The PDK used here is IHP SG13G2 with a modified .lib file: the timing, capacitance and power values were changed, while the .lef, .gds and wire RC files are unchanged. All results below are for the modified .lib, and differ from what the original PDK gives.

--- src/rtl/lsu_mem_master.sv ---
// lsu_mem_master: RV32I load/store initiator for a word-addressed registered data memory
module lsu_mem_master #(
  parameter int MEM_WORDS = 256
) (
  input  logic        clk_i,
  input  logic        rst_i,
  input  logic        req_i,
  input  logic        we_i,
  input  logic [2:0]  funct3_i,
  input  logic [31:0] addr_i,
  input  logic [31:0] wdata_i,
  output logic        busy_o,
  output logic        done_o,
  output logic        err_o,
  output logic [31:0] rdata_o,
  output logic [31:0] mem_addr_o,
  output logic        mem_rd_o,
  output logic        mem_wr_o,
  output logic [31:0] mem_wdata_o,
  input  logic [31:0] mem_rdata_i
);
  typedef enum logic [2:0] {IDLE, RD, LCAP, MERGE, WR, ERR} state_t;
  state_t state, state_nx;
  logic we_q;
  logic [2:0] f3_q;
  logic [31:0] addr_q, wbuf;
  logic legal, misal, oor, bad;
  logic [7:0] byte_sel;
  logic [15:0] half_sel;
  logic [31:0] load_val, mask, ins, merged;
  always_comb begin
    legal = we_i ? (funct3_i <= 3'd2) : (funct3_i != 3'd3 && funct3_i[2:1] != 2'b11);
    misal = funct3_i[1:0] == 2'b01 ? addr_i[0] : funct3_i[1:0] == 2'b10 ? |addr_i[1:0] : 1'b0;
    oor = {2'b00, addr_i[31:2]} >= 32'(MEM_WORDS);
    bad = !legal || misal || oor;
  end
  always_comb begin
    state_nx = state;
    case (state)
      IDLE:    state_nx = !req_i ? IDLE : bad ? ERR : (we_i && funct3_i == 3'd2) ? WR : RD;
      RD:      state_nx = we_q ? MERGE : LCAP;
      MERGE:   state_nx = WR;
      default: state_nx = IDLE;
    endcase
  end
  always_ff @(posedge clk_i or posedge rst_i) begin
    if (rst_i) state <= IDLE;
    else state <= state_nx;
  end
  always_comb begin
    byte_sel = 8'(mem_rdata_i >> {addr_q[1:0], 3'b000});
    half_sel = 16'(mem_rdata_i >> {addr_q[1], 4'b0000});
    load_val = f3_q[1] ? mem_rdata_i
             : f3_q[0] ? {{16{!f3_q[2] && half_sel[15]}}, half_sel}
             : {{24{!f3_q[2] && byte_sel[7]}}, byte_sel};
    mask = f3_q[0] ? 32'h0000_ffff << {addr_q[1], 4'b0000} : 32'h0000_00ff << {addr_q[1:0], 3'b000};
    ins = f3_q[0] ? {2{wbuf[15:0]}} : {4{wbuf[7:0]}};
    merged = (mem_rdata_i & ~mask) | (ins & mask);
  end
  always_ff @(posedge clk_i or posedge rst_i) begin
    if (rst_i) begin
      we_q <= 1'b0;
      f3_q <= 3'd0;
      addr_q <= '0;
      wbuf <= '0;
      rdata_o <= '0;
      done_o <= 1'b0;
      err_o <= 1'b0;
    end else begin
      if (state == IDLE && req_i) begin
        we_q <= we_i;
        f3_q <= funct3_i;
        addr_q <= addr_i;
        wbuf <= wdata_i;
      end
      if (state == MERGE) wbuf <= merged;
      if (state == LCAP) rdata_o <= load_val;
      done_o <= state == LCAP || state == WR || state == ERR;
      err_o <= state == ERR;
    end
  end
  assign busy_o = state != IDLE;
  assign mem_rd_o = state == RD;
  assign mem_wr_o = state == WR;
  assign mem_addr_o = (busy_o && state != ERR) ? {2'b00, addr_q[31:2]} : '0;
  assign mem_wdata_o = mem_wr_o ? wbuf : '0;
endmodule

--- config.mk ---
export PLATFORM = ihp-sg13g2
export DESIGN_NAME = lsu_mem_master
export DESIGN_NICKNAME = d
export VERILOG_FILES = /design/src/rtl/lsu_mem_master.sv
export SDC_FILE = /design/constraint.sdc
export NUM_CORES = 1
export LEC_CHECK = 0
export BUFFER_PORTS_ARGS = -buffer_cell sg13g2_buf_4
export CORE_ASPECT_RATIO = 2
export CORE_UTILIZATION = 52
export DETAILED_ROUTE_END_ITERATION = 8
export GPL_ROUTABILITY_DRIVEN = 0
export LIB_FILES = /design/modified/sg13g2_stdcell_typ_1p20V_25C.lib
export PLACE_DENSITY = 0.82
export RECOVER_POWER = 100
export SLEW_MARGIN = 40
export SYNTH_ARGS = -nofsm -noshare
export SYNTH_HDL_FRONTEND = slang
export SYNTH_SLANG_ARGS = --single-unit
--- constraint.sdc ---
create_clock -name clk_i -period 5.1 [get_ports clk_i]
set_input_delay 1.02 -clock clk_i [delete_from_list [all_inputs] [get_ports clk_i]]
set_output_delay 1.02 -clock clk_i [all_outputs]
set_load 0.1 [all_outputs]
--- ihp-sg13g2_excerpts/config.mk ---
# From ihp-sg13g2/config.mk (excerpt)
# The design's config.mk overrides what is set with ?=.
export DONT_USE_CELLS += \
sg13g2_lgcp_1 \
sg13g2_sighold \
sg13g2_slgcp_1 \
sg13g2_dfrbp_2
export MIN_ROUTING_LAYER    ?= Metal2
export MAX_ROUTING_LAYER    ?= Metal5
--- ihp-sg13g2_excerpts/tech.lef ---
# From ihp-sg13g2/lef/sg13g2_tech.lef (excerpt)
LAYER Metal1
  TYPE ROUTING ;
  DIRECTION HORIZONTAL ;
  PITCH 0.42 ;
  WIDTH 0.16 ;
END Metal1
LAYER Metal2
  TYPE ROUTING ;
  DIRECTION VERTICAL ;
  PITCH 0.48 ;
  WIDTH 0.20 ;
END Metal2
LAYER Metal3
  TYPE ROUTING ;
  DIRECTION HORIZONTAL ;
  PITCH 0.42 ;
  WIDTH 0.20 ;
END Metal3
LAYER Metal4
  TYPE ROUTING ;
  DIRECTION VERTICAL ;
  PITCH 0.48 ;
  WIDTH 0.20 ;
END Metal4
LAYER Metal5
  TYPE ROUTING ;
  DIRECTION HORIZONTAL ;
  PITCH 0.42 ;
  WIDTH 0.20 ;
END Metal5
# From ihp-sg13g2/lef/sg13g2_stdcell.lef (excerpt)
SITE CoreSite
  CLASS CORE ;
  SIZE 0.48 BY 3.78 ;
END CoreSite
--- ihp-sg13g2_excerpts/setRC.tcl ---
# From ihp-sg13g2/setRC.tcl (excerpt)
# Resistance in kohm and capacitance in pF, per um of wire. Final timing uses extracted values instead.
set_layer_rc -layer Metal2 -resistance 2.53519E-03 -capacitance 1.69121E-04
set_layer_rc -layer Metal3 -resistance 1.54329E-03 -capacitance 1.82832E-04
set_layer_rc -layer Metal4 -resistance 6.31424E-04 -capacitance 1.66454E-04
set_layer_rc -layer Metal5 -resistance 6.84051E-04 -capacitance 8.57431E-05
set_wire_rc -signal -resistance 2.07259E-03 -capacitance 1.73072E-04
set_wire_rc -clock -resistance 2.48603E-03 -capacitance 1.44812E-04
--- ihp-sg13g2_excerpts/modified/cells.lib ---
/* modified .lib: these are not the original PDK's values */
/* Excerpt of the modified library that the flow read. It holds, for a selection of cell families,
   the type with the most total area after synthesis of the first run. Some cells of the worst setup
   path after layout of the first run are included. Some of that path's arcs have their delay table,
   with only the index points near the path's slews and loads. Further tables are examples, with
   their first few index points only. Everything else is left out. */
/* /design/modified/sg13g2_stdcell_typ_1p20V_25C.lib (modified) */
library (sg13g2_stdcell_typ_1p20V_25C) {
  delay_model : table_lookup;
  capacitive_load_unit (1,pf);
  leakage_power_unit : "1pW";
  time_unit : "1ns";
  voltage_unit : "1V";
  nom_voltage : 1.2;
  power_lut_template (POWER_7x7ds1) {
    variable_1 : input_transition_time;
    variable_2 : total_output_net_capacitance;
  }
  lu_table_template (TIMING_DELAY_7x7ds1) {
    variable_1 : input_net_transition;
    variable_2 : total_output_net_capacitance;
  }
  power_lut_template (passive_POWER_7x1ds1) {
    variable_1 : input_transition_time;
  }
  cell (sg13g2_a22oi_1) {
    area : 10.8486;
    cell_leakage_power : 108.315;
    pin (Y) {
      direction : "output";
      function : "!((A1*A2)+(B1*B2))";
      max_capacitance : 0.3;
      timing () {
        related_pin : "A1";
        timing_sense : negative_unate;
        timing_type : combinational;
        cell_rise (TIMING_DELAY_7x7ds1) {
          index_1 ("0.0186, 0.0966, 0.174");
          index_2 ("0.001, 0.0234, 0.039");
          values ( \
            "0.096254, 0.330279, 0.490819", \
            "0.14601, 0.389564, 0.550768", \
            "0.175598, 0.438911, 0.601556" \
          );
        }
      }
    }
    pin (A1) {
      direction : "input";
      capacitance : 0.00254496;
    }
    pin (A2) {
      direction : "input";
      capacitance : 0.00253847;
    }
    pin (B1) {
      direction : "input";
      capacitance : 0.00249105;
    }
    pin (B2) {
      direction : "input";
      capacitance : 0.00247262;
    }
  }
  cell (sg13g2_and2_1) {
    area : 9.072;
    cell_leakage_power : 83.9421;
    pin (X) {
      direction : "output";
      function : "(A*B)";
      max_capacitance : 0.3;
      timing () {
        related_pin : "B";
        timing_sense : positive_unate;
        timing_type : combinational;
        cell_rise (TIMING_DELAY_7x7ds1) {
          index_1 ("0.0186, 0.0966");
          index_2 ("0.001, 0.0234, 0.039");
          values ( \
            "0.102753, 0.202575, 0.265781", \
            "0.147584, 0.24855, 0.311837" \
          );
        }
      }
      internal_power () {
        related_pin : "B";
        rise_power (POWER_7x7ds1) {
          index_1 ("0.0186, 0.0966, 0.174");
          index_2 ("0.001, 0.0234");
          values ( \
            "0.00739004, 0.00777066", \
            "0.00715689, 0.00749761", \
            "0.00711442, 0.00739844" \
          );
        }
      }
    }
    pin (A) {
      direction : "input";
      capacitance : 0.00216118;
    }
    pin (B) {
      direction : "input";
      capacitance : 0.0021557;
    }
  }
  cell (sg13g2_buf_1) {
    area : 7.2576;
    pin (X) {
      direction : "output";
      function : "A";
      max_capacitance : 0.3;
      timing () {
        related_pin : "A";
        timing_sense : positive_unate;
        timing_type : combinational;
        cell_rise (TIMING_DELAY_7x7ds1) {
          index_1 ("0.0186, 0.0966, 0.174, 0.3294, 0.6408");
          index_2 ("0.001, 0.0234, 0.039, 0.0648, 0.108");
          values ( \
            "0.0581501, 0.134919, 0.185902, 0.270058, 0.410634", \
            "0.0970799, 0.174597, 0.225664, 0.309687, 0.450478", \
            "0.121432, 0.199811, 0.250781, 0.334946, 0.475549", \
            "0.155502, 0.237164, 0.288038, 0.371822, 0.51226", \
            "0.201306, 0.291339, 0.341777, 0.425455, 0.565371" \
          );
        }
      }
    }
    pin (A) {
      direction : "input";
      capacitance : 0.00212759;
    }
  }
  cell (sg13g2_buf_8) {
    area : 23.5872;
    cell_leakage_power : 304.784;
    pin (X) {
      direction : "output";
      function : "A";
      max_capacitance : 2.4;
    }
    pin (A) {
      direction : "input";
      capacitance : 0.00805183;
    }
  }
  cell (sg13g2_dfrbpq_1) {
    area : 48.9888;
    cell_leakage_power : 275.679;
    pin (Q) {
      direction : "output";
      function : "IQ";
      max_capacitance : 0.3;
      timing () {
        related_pin : "CLK";
        timing_sense : non_unate;
        timing_type : rising_edge;
        cell_fall (TIMING_DELAY_7x7ds1) {
          index_1 ("0.0186, 0.0966");
          index_2 ("0.001, 0.0234, 0.039");
          values ( \
            "0.163542, 0.221665, 0.258355", \
            "0.203408, 0.261664, 0.298499" \
          );
        }
      }
    }
    pin (CLK) {
      direction : "input";
      capacitance : 0.00254811;
      internal_power () {
        rise_power (passive_POWER_7x1ds1) {
          index_1 ("0.0186, 0.0966");
          values ( \
            "0.00916884, 0.00884821" \
          );
        }
      }
    }
    pin (D) {
      direction : "input";
      capacitance : 0.00130605;
    }
    pin (RESET_B) {
      direction : "input";
      capacitance : 0.00467973;
    }
    ff (IQ,IQN) {
      clear : "RESET_B'";
      clocked_on : "CLK";
      next_state : "D";
    }
  }
  cell (sg13g2_inv_1) {
    area : 5.4432;
    cell_leakage_power : 25.8313;
    pin (Y) {
      direction : "output";
      function : "!(A)";
      max_capacitance : 0.3;
      timing () {
        related_pin : "A";
        timing_sense : negative_unate;
        timing_type : combinational;
        cell_rise (TIMING_DELAY_7x7ds1) {
          index_1 ("0.0186, 0.0966, 0.174");
          index_2 ("0.001, 0.0234");
          values ( \
            "0.0324922, 0.134137", \
            "0.0629368, 0.201259", \
            "0.0781457, 0.254427" \
          );
        }
      }
    }
    pin (A) {
      direction : "input";
      capacitance : 0.00192119;
    }
  }
  cell (sg13g2_mux2_1) {
    area : 18.144;
    cell_leakage_power : 93.6088;
    pin (X) {
      direction : "output";
      function : "(!S*A0)+(S*A1)";
      max_capacitance : 0.3;
      timing () {
        related_pin : "A0";
        timing_sense : positive_unate;
        timing_type : combinational;
        cell_rise (TIMING_DELAY_7x7ds1) {
          index_1 ("0.0186, 0.0966");
          index_2 ("0.001, 0.0234");
          values ( \
            "0.102647, 0.1944", \
            "0.148788, 0.240974" \
          );
        }
      }
      internal_power () {
        related_pin : "S";
        rise_power (POWER_7x7ds1) {
          index_1 ("0.0186, 0.0966");
          index_2 ("0.001, 0.0234, 0.039");
          values ( \
            "0.00726142, 0.0075659, 0.0075879", \
            "0.00718834, 0.00747738, 0.0075241" \
          );
        }
      }
    }
    pin (A0) {
      direction : "input";
      capacitance : 0.00191858;
    }
    pin (A1) {
      direction : "input";
      capacitance : 0.00199038;
    }
    pin (S) {
      direction : "input";
      capacitance : 0.00348471;
    }
  }
  cell (sg13g2_nand2_1) {
    area : 7.2576;
    cell_leakage_power : 49.5598;
    pin (Y) {
      direction : "output";
      function : "!(A*B)";
      max_capacitance : 0.3;
    }
    pin (A) {
      direction : "input";
      capacitance : 0.0026262;
    }
    pin (B) {
      direction : "input";
      capacitance : 0.00271009;
    }
  }
  cell (sg13g2_nand2b_1) {
    area : 9.072;
    pin (Y) {
      direction : "output";
      function : "!(!A_N*B)";
      max_capacitance : 0.3;
      timing () {
        related_pin : "A_N";
        timing_sense : positive_unate;
        timing_type : combinational;
        cell_fall (TIMING_DELAY_7x7ds1) {
          index_1 ("0.0186, 0.0966, 0.174");
          index_2 ("0.001, 0.0234, 0.039");
          values ( \
            "0.0952285, 0.241203, 0.338603", \
            "0.144184, 0.29106, 0.388694", \
            "0.174557, 0.321884, 0.419522" \
          );
        }
      }
    }
    pin (A_N) {
      direction : "input";
      capacitance : 0.00204038;
    }
    pin (B) {
      direction : "input";
      capacitance : 0.00275309;
    }
  }
  cell (sg13g2_nor2_1) {
    area : 7.2576;
    cell_leakage_power : 33.9986;
    pin (Y) {
      direction : "output";
      function : "!(A+B)";
      max_capacitance : 0.3;
      timing () {
        related_pin : "B";
        timing_sense : negative_unate;
        timing_type : combinational;
        cell_rise (TIMING_DELAY_7x7ds1) {
          index_1 ("0.0186, 0.0966, 0.174, 0.3294");
          index_2 ("0.001, 0.0234, 0.039");
          values ( \
            "0.0613176, 0.290439, 0.4463", \
            "0.100891, 0.351515, 0.507549", \
            "0.122266, 0.409057, 0.567317", \
            "0.151438, 0.510118, 0.684741" \
          );
        }
      }
    }
    pin (A) {
      direction : "input";
      capacitance : 0.00297987;
    }
    pin (B) {
      direction : "input";
      capacitance : 0.00286068;
    }
  }
  cell (sg13g2_o21ai_1) {
    area : 9.072;
    cell_leakage_power : 82.316;
    pin (Y) {
      direction : "output";
      function : "!((A1+A2)*B1)";
      max_capacitance : 0.3;
      timing () {
        related_pin : "A1";
        timing_sense : negative_unate;
        timing_type : combinational;
        cell_rise (TIMING_DELAY_7x7ds1) {
          index_1 ("0.0186, 0.0966, 0.174");
          index_2 ("0.001, 0.0234");
          values ( \
            "0.0995938, 0.333204", \
            "0.142069, 0.381488", \
            "0.169687, 0.42281" \
          );
        }
      }
    }
    pin (A1) {
      direction : "input";
      capacitance : 0.00313554;
    }
    pin (A2) {
      direction : "input";
      capacitance : 0.00310676;
    }
    pin (B1) {
      direction : "input";
      capacitance : 0.00298496;
    }
  }
  cell (sg13g2_or2_1) {
    area : 9.072;
    cell_leakage_power : 83.8734;
    pin (X) {
      direction : "output";
      function : "(A+B)";
      max_capacitance : 0.3;
      timing () {
        related_pin : "A";
        timing_sense : positive_unate;
        timing_type : combinational;
        cell_rise (TIMING_DELAY_7x7ds1) {
          index_1 ("0.0186, 0.0966, 0.174");
          index_2 ("0.001, 0.0234");
          values ( \
            "0.0862411, 0.187182", \
            "0.143102, 0.244843", \
            "0.17977, 0.282842" \
          );
        }
      }
    }
    pin (A) {
      direction : "input";
      capacitance : 0.00244406;
    }
    pin (B) {
      direction : "input";
      capacitance : 0.00227415;
    }
  }
  cell (sg13g2_tielo) {
    area : 7.2576;
    cell_leakage_power : 26.0316;
    pin (L_LO) {
      direction : "output";
      function : "0";
    }
  }
}
The following results are with the modified .lib, not the original.
The excerpt's cells in the synthesized netlist of the first run --
Instances and area:
- dfrbpq_1 | count 105, area of all instances 5143.8 um^2
- mux2_1 | count 60, area of all instances 1088.6 um^2
- and2_1 | count 73, area of all instances 662.3 um^2
- a22oi_1 | count 46, area of all instances 499.0 um^2
- o21ai_1 | count 54, area of all instances 489.9 um^2
- nand2_1 | count 57, area of all instances 413.7 um^2
- buf_8 | count 8, area of all instances 188.7 um^2
- buf_1 | count 24, area of all instances 174.2 um^2
- inv_1 | count 21, area of all instances 114.3 um^2
- nor2_1 | count 15, area of all instances 108.9 um^2
- nand2b_1 | count 5, area of all instances 45.4 um^2
- or2_1 | count 3, area of all instances 27.2 um^2
- tielo | count 1, area of all instances 7.3 um^2
- types not in the excerpt (15) | count 125, area of all instances 1282.8 um^2
- total | count 597, area of all instances 10246.0 um^2

Worst setup path after layout of the first run, arc by arc --
With extracted wires. A load is pins plus wire; the timer also models wire resistance, so a delay can differ from the table's value at that load.
Launch: kind register to output, launch clock arrival 0.3426 ns
Arc by arc:
- dfrbpq_1 | pins CLK->Q, edge in and out rise->fall, wire delay to the input 0.0000 ns, slew at the input 0.0351 ns, load 0.0214 pF, arc delay 0.2248 ns
- nand2b_1 | pins A_N->Y, edge in and out fall->fall, wire delay to the input 0.0001 ns, slew at the input 0.0777 ns, load 0.0170 pF, arc delay 0.2366 ns
- nor2_1 | pins B->Y, edge in and out fall->rise, wire delay to the input 0.0003 ns, slew at the input 0.1705 ns, load 0.0266 pF, arc delay 0.4388 ns
- buf_1 | pins A->X, edge in and out rise->rise, wire delay to the input 0.0008 ns, slew at the input 0.4154 ns, load 0.0282 pF, arc delay 0.2673 ns
- buf_1 | pins A->X, edge in and out rise->rise, wire delay to the input 0.0003 ns, slew at the input 0.1440 ns, load 0.0263 pF, arc delay 0.1994 ns
- buf_1 | pins A->X, edge in and out rise->rise, wire delay to the input 0.0003 ns, slew at the input 0.1330 ns, load 0.0178 pF, arc delay 0.1668 ns
- and2_1 | pins B->X, edge in and out rise->rise, wire delay to the input 0.0001 ns, slew at the input 0.0954 ns, load 0.0037 pF, arc delay 0.1592 ns
- buf_1 | pins A->X, edge in and out rise->rise, wire delay to the input 0.0000 ns, slew at the input 0.0438 ns, load 0.1042 pF, arc delay 0.4102 ns
At the end point: data arrival time 2.4491 ns, data required time 4.0800 ns, slack 1.6309 ns

The following results are with the modified .lib, not the original.
==> impl_metrics.yaml, run 1 <==
min_path:
  hold_path_class: "register to register"
  min_path_cells: 1
clock_tree:
  cts_hold_buf: 0
  path_clk_slew_ns: 0.04
  cts_resized: 0
  htreeDepth: 4
  clk_latency_ns: 0.35
  postCtsSetupRepairBufs: 0
  clockRootBuffer: "buf_8"
  cts_tree: "built"
  clk_path_buf_depth: 2
  numCtsBuffers: 17
  cts_num_sinks: 105
die:
  die-area_um2: 31400
  die_width_um: 134
  nWellTaps: 0
  num_rows: 52
  die_h_um: 234
  ios: 204
  core_area_um2: 19400
  start_util: 0.527
final_layout:
  layout-drive-gt1-share: 0.150
  final_cell_mix: "171 x buf_1, 105 x dfrbpq_1, 100 x buf_4"
  n_antenna_cell: 0
  num-fill-cells: 966
  final_common_cell: "buf_1"
  nNetsFinal: 939
  area_growth_syn_to_layout_pct: 28.3
pwr:
  power.density_nw_per_um2: 354
  p_leak_nw: 231
  ir_worst_vdd_uv: 5110
setup_path:
  worstPathRequired_ns: 4.08
  critPathLaunchType: "register"
  r2r_cells: 6
  cp_max_fo: 8
  critPathCaptureType: "output pin"
  critical_path_class: "register to output pin"
  arrival_ns: 2.45
synth:
  yosys_most_used_dff: "dfrbpq_1"
  synthSimpleGateAreaFrac: 0.186
  yosysUniqueCellTypes: 28
  synth_mux_area_frac: 0.106
  synth_comb_area_leader: "simple AND/OR/NAND/NOR gates"
  ys_ff_latch: 105
  synth_top_cell_by_area: "dfrbpq_1"
  synth_xor_area_frac: 0
  synth_compound_area_frac: 0.133
  syn_inst: 597
  yosys-top-cells-area: "dfrbpq_1 50%, mux2_1 11%, and2_1 6.5%"
  ys_seq_area_frac: 0.502
  yosys.area.top_type_share: 0.502
  synth_area_per_cell_um2: 17.2
  syn_area_um2: 10200
  ys.warnings.count: 1
sta:
  fin_crit_ns: 3.47
  setup_viol: 0
  slew_violations: 0
  fanout_violations: 1
  worstMarginPinSlew_ns: 0.594
  hold_violations: 0
  max_clock_freq_mhz: 288
  rsz0062_at_grt: "no"
  clock-skew-final_ns: 0.00779
  max_slew_margin: 0.763
  fin_crit_sh: 0.680
  fin_tns_setup_ns: 0
  hold_ws_ns: 0.362
global_routing:
  overflow: 0
  antenna_found_initial: 0
  grt_pass1_vias: 5384
  grt_usage: 0.122
  grt_pass1_wl_mm: 41.0
  grt_max_degree: 17
placed_design:
  post-dp-hpwl_mm: 23.8
  numPortBuffers: 201
routing:
  postRouteAntennaNets: 0
  drc: 0
  wl_per_cell_um: 33.4
  drt_wl_total_mm: 28.1
  routed_via_density: 6.44
  dr_total_vias: 5416
  firstDrtPassIters: 4
  drt-initial-drc-count: 393
status:
  violations: "fanout limit"
  status: "finished with violations"
run:
  drv.max_cap_violation_count: 0
## path summary, 6_finish.rpt
kind | to | slack [ns] | from
max in group asynchronous | wbuf[29]$_DFFE_PP0P_ | 2.62 | rst_i
hold / removal | addr_q[13]$_DFFE_PP0P_ | 0.36 | addr_q[13]$_DFFE_PP0P_
setup reg to reg | addr_q[0]$_DFFE_PP0P_ | 2.74 | state[0]$_DFF_PP0_
setup / recovery | mem_wdata_o[28] | 1.63 | state[1]$_DFF_PP0_
min in group asynchronous | addr_q[10]$_DFFE_PP0P_ | 1.28 | rst_i
hold reg to reg | addr_q[13]$_DFFE_PP0P_ | 0.36 | addr_q[13]$_DFFE_PP0P_
## synth_stat cells (2+ instances only)
master and instances:
a21oi_1 25, a221oi_1 9, a22oi_1 46, and2_1 73, buf_1 24, buf_2 11
buf_4 11, buf_8 8, dfrbpq_1 105, inv_1 21, mux2_1 60, nand2_1 57
nand2_2 2, nand2b_1 5, nand3_1 34, nor2_1 15, nor2_2 2, nor2b_1 10
nor3_1 10, nor4_1 6, o21ai_1 54, or2_1 3
## critical path, stage by stage, from the launching register on
cell      delay [ns]
dfrbpq_1        0.22
nand2b_1        0.24
nor2_1          0.44
buf_1           0.27
buf_1           0.20
buf_1           0.17
and2_1          0.16
buf_1           0.41
## kinds of logic (layout without fill, tap and decap cells)
group                  after synthesis  in the layout
and+or+nand+nor                    221            221
other                                1              2
DFF                                105            105
buffers and inverters               75            318
AOI/OAI and AO/OA                  135            135
muxes                               60             60
## cell type report
cell class	count	area, µm²	area share
clock buffers	24	813	0.0618
inverters	21	114	0.00870
multi-input cells	416	4340	0.330
flip-flops and latches	105	5140	0.391
tie cells	2	14.5	0.00110
repair buffers	273	2720	0.207
## report_power, final
part	switching, W	internal [W]
Sequential	0.000141	0.00139
Combinational	0.00192	0.000581
Clock	0.000222	0.000408
## flip-flops by register name, summed over array words and instances, names as in the netlist
name / count
state: 3
rdata_o: 32
f3_q: 3
we_q: 1
wbuf: 32
err_o: 1
done_o: 1
addr_q: 32
## per-layer routing
| metal | track usage | wire length (µm) |
|---|---|---|
| Metal2 | 0.314 | 14100 |
| Metal3 | 0.166 | 11400 |
| Metal4 | 0.0252 | 2590 |
| Metal5 | 0 | 39 |
## per-stage QoR
| stage | worst slack, ns | util | power, W | std cells | cell area (µm²) |
|---|---|---|---|---|---|
| final | 1.63 | 0.676 | 0.00466 | 841 | 13100 |
| after global routing | 1.44 | 0.676 | 0.00485 | 841 | 13100 |
| after CTS | 1.97 | 0.714 | 0.00488 | 841 | 13900 |
| after detailed placement | 2.35 | 0.673 | 0.00424 | 817 | 13100 |
| after global placement | 2.40 | 0.673 | 0.00417 | 817 | 13100 |
| after floorplan | 1.23 | - | 0.00359 | 598 | 10300 |
No activity file was read; power rests on OpenSTA's default activity.
==> inputs of run 2 (changes only) <==
--- a/config.mk
+++ b/config.mk
@@ -5,13 +5,14 @@
 export SDC_FILE = /design/constraint.sdc
 export NUM_CORES = 1
 export LEC_CHECK = 0
+export ABC_AREA = 1
 export BUFFER_PORTS_ARGS = -buffer_cell sg13g2_buf_4
 export CORE_ASPECT_RATIO = 2
-export CORE_UTILIZATION = 52
+export CORE_UTILIZATION = 48
 export DETAILED_ROUTE_END_ITERATION = 8
 export GPL_ROUTABILITY_DRIVEN = 0
 export LIB_FILES = /design/modified/sg13g2_stdcell_typ_1p20V_25C.lib
-export PLACE_DENSITY = 0.82
+export PLACE_DENSITY = 0.78
 export RECOVER_POWER = 100
 export SLEW_MARGIN = 40
 export SYNTH_ARGS = -nofsm -noshare
==> constraint.sdc (replaced) <==
create_clock -name clk_i -period 3 [get_ports clk_i]
set_input_delay 0.6 -clock clk_i [delete_from_list [all_inputs] [get_ports clk_i]]
set_output_delay 0.6 -clock clk_i [all_outputs]
set_load 0.1 [all_outputs]
The following results are with the modified .lib, not the original.
==> run 2 against run 1 <==
The flow still finishes with violations (fanout limit). Critical path type unchanged. Critical endpoint is now mem_wdata_o[27]. Synthesized cell count rose by 36%. Power grew 76%. Combinational power grew 80%. Largest power group unchanged. Final area increased by 7.5%. Flip-flop and latch count unchanged.
==> impl_metrics.yaml, run 2 <==
global_routing:
  metal3_usage: 0.153
  grt_pass1_vias: 5931
  antenna_found_initial: 0
  grt_pass1_wl_mm: 42.2
  grt_usage: 0.109
  overflow: 0
  grt.metal4_usage: 0.00889
  grt_busiest_layer: "Metal2"
  grt_max_degree: 17
  use_metal2: 0.289
clock_tree:
  numCtsBuffers: 17
  clockRootBuffer: "buf_8"
  cts_hold_buf: 0
  cts_tree: "built"
  clk_path_buf_depth: 2
  cts_num_sinks: 105
  clk_latency_ns: 0.35
  htreeDepth: 4
  postCtsSetupRepairBufs: 0
  cts_resized: 0
  path_clk_slew_ns: 0.04
setup_path:
  r2r_slack_ns: 0.86
  arrival_ns: 2.08
  r2r_start: "state[2]$_DFF_PP0_"
  r2r_cells: 9
  worstPathRequired_ns: 2.40
  critPathCaptureType: "output pin"
  cp_max_fo: 8
  worstReg2RegEnd: "wbuf[5]$_DFFE_PP0P_"
  critical_path_class: "register to output pin"
  critPathLaunchType: "register"
pwr:
  ir_worst_vdd_uv: 14600
  p_leak_nw: 291
  power.density_nw_per_um2: 579
routing:
  drc: 0
  wl_metal3_mm: 11.6
  drt_wl_total_mm: 28.6
  routed_via_density: 5.68
  wl_per_cell_um: 26.8
  firstDrtPassIters: 5
  wl_metal2_mm: 14.9
  drt-initial-drc-count: 443
  dr_total_vias: 6073
  postRouteAntennaNets: 0
  wl_metal4_mm: 2.13
synth:
  yosys-top-cells-area: "dfrbpq_1 46%, o21ai_1 12%, nand2_1 10%"
  yosys.area.top_type_share: 0.464
  ys_ff_latch: 105
  synth_top_cell_by_area: "dfrbpq_1"
  ys_seq_area_frac: 0.464
  synth_compound_area_frac: 0.149
  synth_mux_area_frac: 0.0377
  yosys_most_used_dff: "dfrbpq_1"
  synthSimpleGateAreaFrac: 0.221
  ys.warnings.count: 1
  synth_xor_area_frac: 0
  synth_common_cells: "160 x nand2_1, 150 x o21ai_1, 139 x inv_1"
  synth_area_per_cell_um2: 13.6
  yosysMostFrequentCell: "nand2_1"
  syn_inst: 812
  yosysUniqueCellTypes: 26
  synth_comb_area_leader: "simple AND/OR/NAND/NOR gates"
  syn_area_um2: 11100
sta:
  clock-skew-final_ns: 0.0110
  hold_violations: 0
  rsz0062_at_grt: "no"
  fin_crit_ns: 2.68
  max_slew_margin: 0.776
  hold_ws_ns: 0.349
  fin_ws_ns: 0.321
  setup_viol: 0
  max_clock_freq_mhz: 373
  slew_violations: 0
  fin_crit_sh: 0.893
  worstMarginPinSlew_ns: 0.561
  fanout_violations: 1
final_layout:
  area_growth_syn_to_layout_pct: 27.5
  final_cells: 1069
  n_antenna_cell: 0
  top_regs: "addr_q (32), rdata_o (32), wbuf (32)"
  layout-drive-gt1-share: 0.168
  final_cell_mix: "174 x nand2_1, 153 x buf_1, 150 x o21ai_1"
  num-fill-cells: 1239
  multiInputGateArea_um2: 4460
  final_core_utilization: 0.624
  nNetsFinal: 1167
  regArea_um2: 5140
  final_common_cell: "nand2_1"
status:
  violations: "fanout limit"
  status: "finished with violations"
run:
  drv.max_cap_violation_count: 0
die:
  core_area_um2: 22700
  num_rows: 56
  nWellTaps: 0
  start_util: 0.489
  die_width_um: 142
  die_h_um: 250
  die-area_um2: 35600
  ios: 204
min_path:
  hold_path_class: "register to register"
  hold_end: "we_q$_DFFE_PP0P_"
  min_path_cells: 2
  min_from: "we_q$_DFFE_PP0P_"
placed_design:
  dp_slack_ns: 0.807
  numPortBuffers: 201
  placedCellCount: 1045
  post-dp-hpwl_mm: 24.1
==> run 2: changes by cell type after synthesis, moves of 15 or more <==
| cell | delta |
|---|---|
| and2_1 | -73 |
| nand2_1 | +103 |
| nand2b_1 | +15 |
| nor2_1 | +30 |
| nand2_2 | +28 |
| mux2_1 | -37 |
| o21ai_1 | +96 |
| a21oi_1 | -25 |
| a22oi_1 | -30 |
| inv_2 | +17 |
| inv_1 | +118 |
==> run 2: worst max-delay path by stage <==
stage,startpoint,to
global route,state[1]$_DFF_PP0_,mem_wdata_o[27]
global placement,state[0]$_DFF_PP0_,mem_addr_o[2]
floorplan,state[1]$_DFF_PP0_,mem_wdata_o[11]
detailed placement,state[1]$_DFF_PP0_,mem_wdata_o[6]
finish,state[1]$_DFF_PP0_,mem_wdata_o[27]
CTS,state[1]$_DFF_PP0_,mem_wdata_o[6]
==> run 2: area by class of cell <==
class	instances	share of cell area
clock buffer	24	0.0575
inverter	159	0.0637
multi-input combinational	501	0.316
sequential	105	0.364
tie	2	0.00103
timing repair buffer	278	0.198
==> run 2: critical path, stage by stage, from the launching register on <==
cell	delay (ns)
dfrbpq_1	0.20
inv_1	0.13
nand2_1	0.17
nor2_2	0.14
inv_2	0.16
buf_1	0.17
buf_1	0.19
nor2b_1	0.13
buf_1	0.44
==> run 2: power breakdown <==
| group | switching (W) | internal [W] |
|---|---|---|
| registers | 0.000225 | 0.00236 |
| logic | 0.00349 | 0.00101 |
| clock network | 0.000397 | 0.000694 |
| total | 0.00411 | 0.00407 |
==> run 2: kinds of logic after synthesis <==
| group | after synthesis |
|---|---|
| other cells | 1 |
| mux | 23 |
| buf+inv | 205 |
| flops | 105 |
| simple gates | 303 |
| compound gates | 175 |
==> run 2: metal layers <==
layer / vias up / share of wire
Metal3: 272 / 0.41
Metal1: 3112 / -
Metal4: 2 / 0.074
Metal5: - / 0.000035
Metal2: 2687 / 0.52
==> run 2: metrics by stage <==
stage | area (µm²) | TNS [ns] | power, W
after global routing | 14100 | 0 | 0.00861
after CTS | 14900 | 0 | 0.00860
final | 14100 | 0 | 0.00818
after global placement | 14100 | 0 | 0.00742
after floorplan | 11100 | -5.73 | 0.00630
after detailed placement | 14100 | 0 | 0.00748
==> inputs of run 3 (changes only) <==
--- a/config.mk
+++ b/config.mk
@@ -8,6 +8,7 @@
 export ABC_AREA = 1
 export BUFFER_PORTS_ARGS = -buffer_cell sg13g2_buf_4
 export CORE_ASPECT_RATIO = 2
+export CORE_MARGIN = 20
 export CORE_UTILIZATION = 48
 export DETAILED_ROUTE_END_ITERATION = 8
 export GPL_ROUTABILITY_DRIVEN = 0
The following results are with the modified .lib, not the original.
==> run 3 against run 2 <==
The run still ends with fanout limit unresolved. Non-clock buffer count unchanged. First-iteration DRC count down 1.8%. Die area up 5.6%. Global-route usage down 0.32 points. Sequential power about the same. Register-to-register slack worse by 0.28 ns. Cell count unchanged. Hold slack worse by 0.0019 ns. Sequential share of layout area up 0.052 points. Critical path depth unchanged. Utilization down 0.088 points. Largest power group unchanged. Highest routed layer unchanged.
==> impl_metrics.yaml, run 3 (same netlist as run 2, synthesis figures left out) <==
die:
  die_width_um: 147
  nWellTaps: 0
  die-area_um2: 37600
  core_area_um2: 22700
  ios: 204
  die_h_um: 255
  num_rows: 56
  start_util: 0.489
final_layout:
  final_core_utilization: 0.623
  n_antenna_cell: 0
  area_growth_syn_to_layout_pct: 27.4
  num-fill-cells: 1267
  nNetsFinal: 1167
  final_cell_mix: "174 x nand2_1, 161 x buf_1, 150 x o21ai_1"
  final_common_cell: "nand2_1"
  layout-drive-gt1-share: 0.160
  regArea_um2: 5140
  multiInputGateArea_um2: 4460
  finalInstanceArea_um2: 14100
  top_regs: "addr_q (32), rdata_o (32), wbuf (32)"
routing:
  routed_via_density: 5.71
  drc: 0
  drt_wl_total_mm: 29.3
  postRouteAntennaNets: 0
  firstDrtPassIters: 5
  dr_total_vias: 6107
  wl_per_cell_um: 27.4
  drt-initial-drc-count: 435
sta:
  max_clock_freq_mhz: 372
  worstMarginPinSlew_ns: 0.591
  fanout_violations: 1
  clock-skew-final_ns: 0.00370
  fin_crit_ns: 2.69
  setup_viol: 0
  fin_crit_sh: 0.895
  hold_violations: 0
  rsz0062_at_grt: "no"
  slew_violations: 0
  max_slew_margin: 0.764
run:
  drv.max_cap_violation_count: 0
pwr:
  swShare: 0.505
  ir_worst_vdd_uv: 8070
  power.density_nw_per_um2: 580
  seqPwrFrac: 0.316
  internal_power_w: 0.00405
  p_leak_nw: 290
  pwr-share-clk: 0.134
  p_sw_w: 0.00414
  p_comb_frac: 0.550
clock_tree:
  clk_path_buf_depth: 2
  postCtsSetupRepairBufs: 0
  cts_resized: 0
  numCtsBuffers: 17
  htreeDepth: 4
  clk_latency_ns: 0.35
  clockRootBuffer: "buf_8"
  cts_tree: "built"
  cts_hold_buf: 0
  path_clk_slew_ns: 0.04
  cts_num_sinks: 105
global_routing:
  grt_usage: 0.106
  grt_max_degree: 17
  overflow: 0
  antenna_found_initial: 0
  grt_pass1_vias: 5846
  grt_pass1_wl_mm: 43.1
setup_path:
  cp_max_fo: 8
  critPathLaunchType: "register"
  worstPathRequired_ns: 2.40
  critical_path_class: "register to output pin"
  critPathCaptureType: "output pin"
  arrival_ns: 2.09
min_path:
  hold_path_class: "register to register"
placed_design:
  post-dp-hpwl_mm: 24.6
  place_area_um2: 14100
  numPortBuffers: 201
status:
  status: "finished with violations"
  violations: "fanout limit"
-- run 3: critical path: stages, from the launching register on --
cell,delay [ns]
dfrbpq_1,0.19
inv_1,0.12
nand2_1,0.16
nor2_2,0.18
inv_2,0.17
buf_1,0.16
buf_1,0.18
nor2b_1,0.13
buf_1,0.44
-- run 3: path summary, 6_finish.rpt --
check                                        start                      end  slack (ns)  cells past startpoint
min in group asynchronous                    rst_i  rdata_o[19]$_DFFE_PP0P_        1.04                      3
min                        rdata_o[11]$_DFFE_PP0P_  rdata_o[11]$_DFFE_PP0P_        0.35                      2
max in group asynchronous                    rst_i     wbuf[22]$_DFFE_PP0P_        1.33                      5
max                             state[1]$_DFF_PP0_          mem_wdata_o[26]        0.31                      8
max reg2reg                     state[0]$_DFF_PP0_  rdata_o[21]$_DFFE_PP0P_        0.58                     10
min reg2reg                rdata_o[11]$_DFFE_PP0P_  rdata_o[11]$_DFFE_PP0P_        0.35                      2
-- run 3: power groups by stage --
stage,clock network (W),registers [W],logic (W)
after detailed placement,0,0.00262,0.00489
final,0.00109,0.00259,0.00450
after floorplan,0,0.00327,0.00302
after global placement,0,0.00261,0.00483
after global routing,0.00116,0.00264,0.00483
after CTS,0.00111,0.00261,0.00491
-- run 3: stage by stage --
stage	total power, W	setup WS [ns]	hold slack [ns]	TNS [ns]	std cells
floorplan	0.00630	-0.189	0.320	-5.73	813
global placement	0.00745	0.863	0.338	0	1045
detailed placement	0.00751	0.736	0.341	0	1045
CTS	0.00862	0.338	0.353	0	1069
global route	0.00864	0.100	0.373	0	1069
finish	0.00819	0.315	0.347	0	1069
-- run 3: final cells by class --
| class | instances | area share |
|---|---|---|
| Timing Repair Buffer | 278 | 0.197 |
| Multi-Input combinational cell | 501 | 0.316 |
| Clock buffer | 24 | 0.0576 |
| Inverter | 159 | 0.0634 |
| Sequential cell | 105 | 0.364 |
| Tie cell | 2 | 0.00103 |
-- run 3: routing by layer --
metal / track usage / vias up / wire, µm
Metal3: 0.149 / 279 / 12100
Metal5: 0 / - / 2
Metal1: - / 3111 / -
Metal2: 0.291 / 2715 / 15300
Metal4: 0.000978 / 2 / 1930
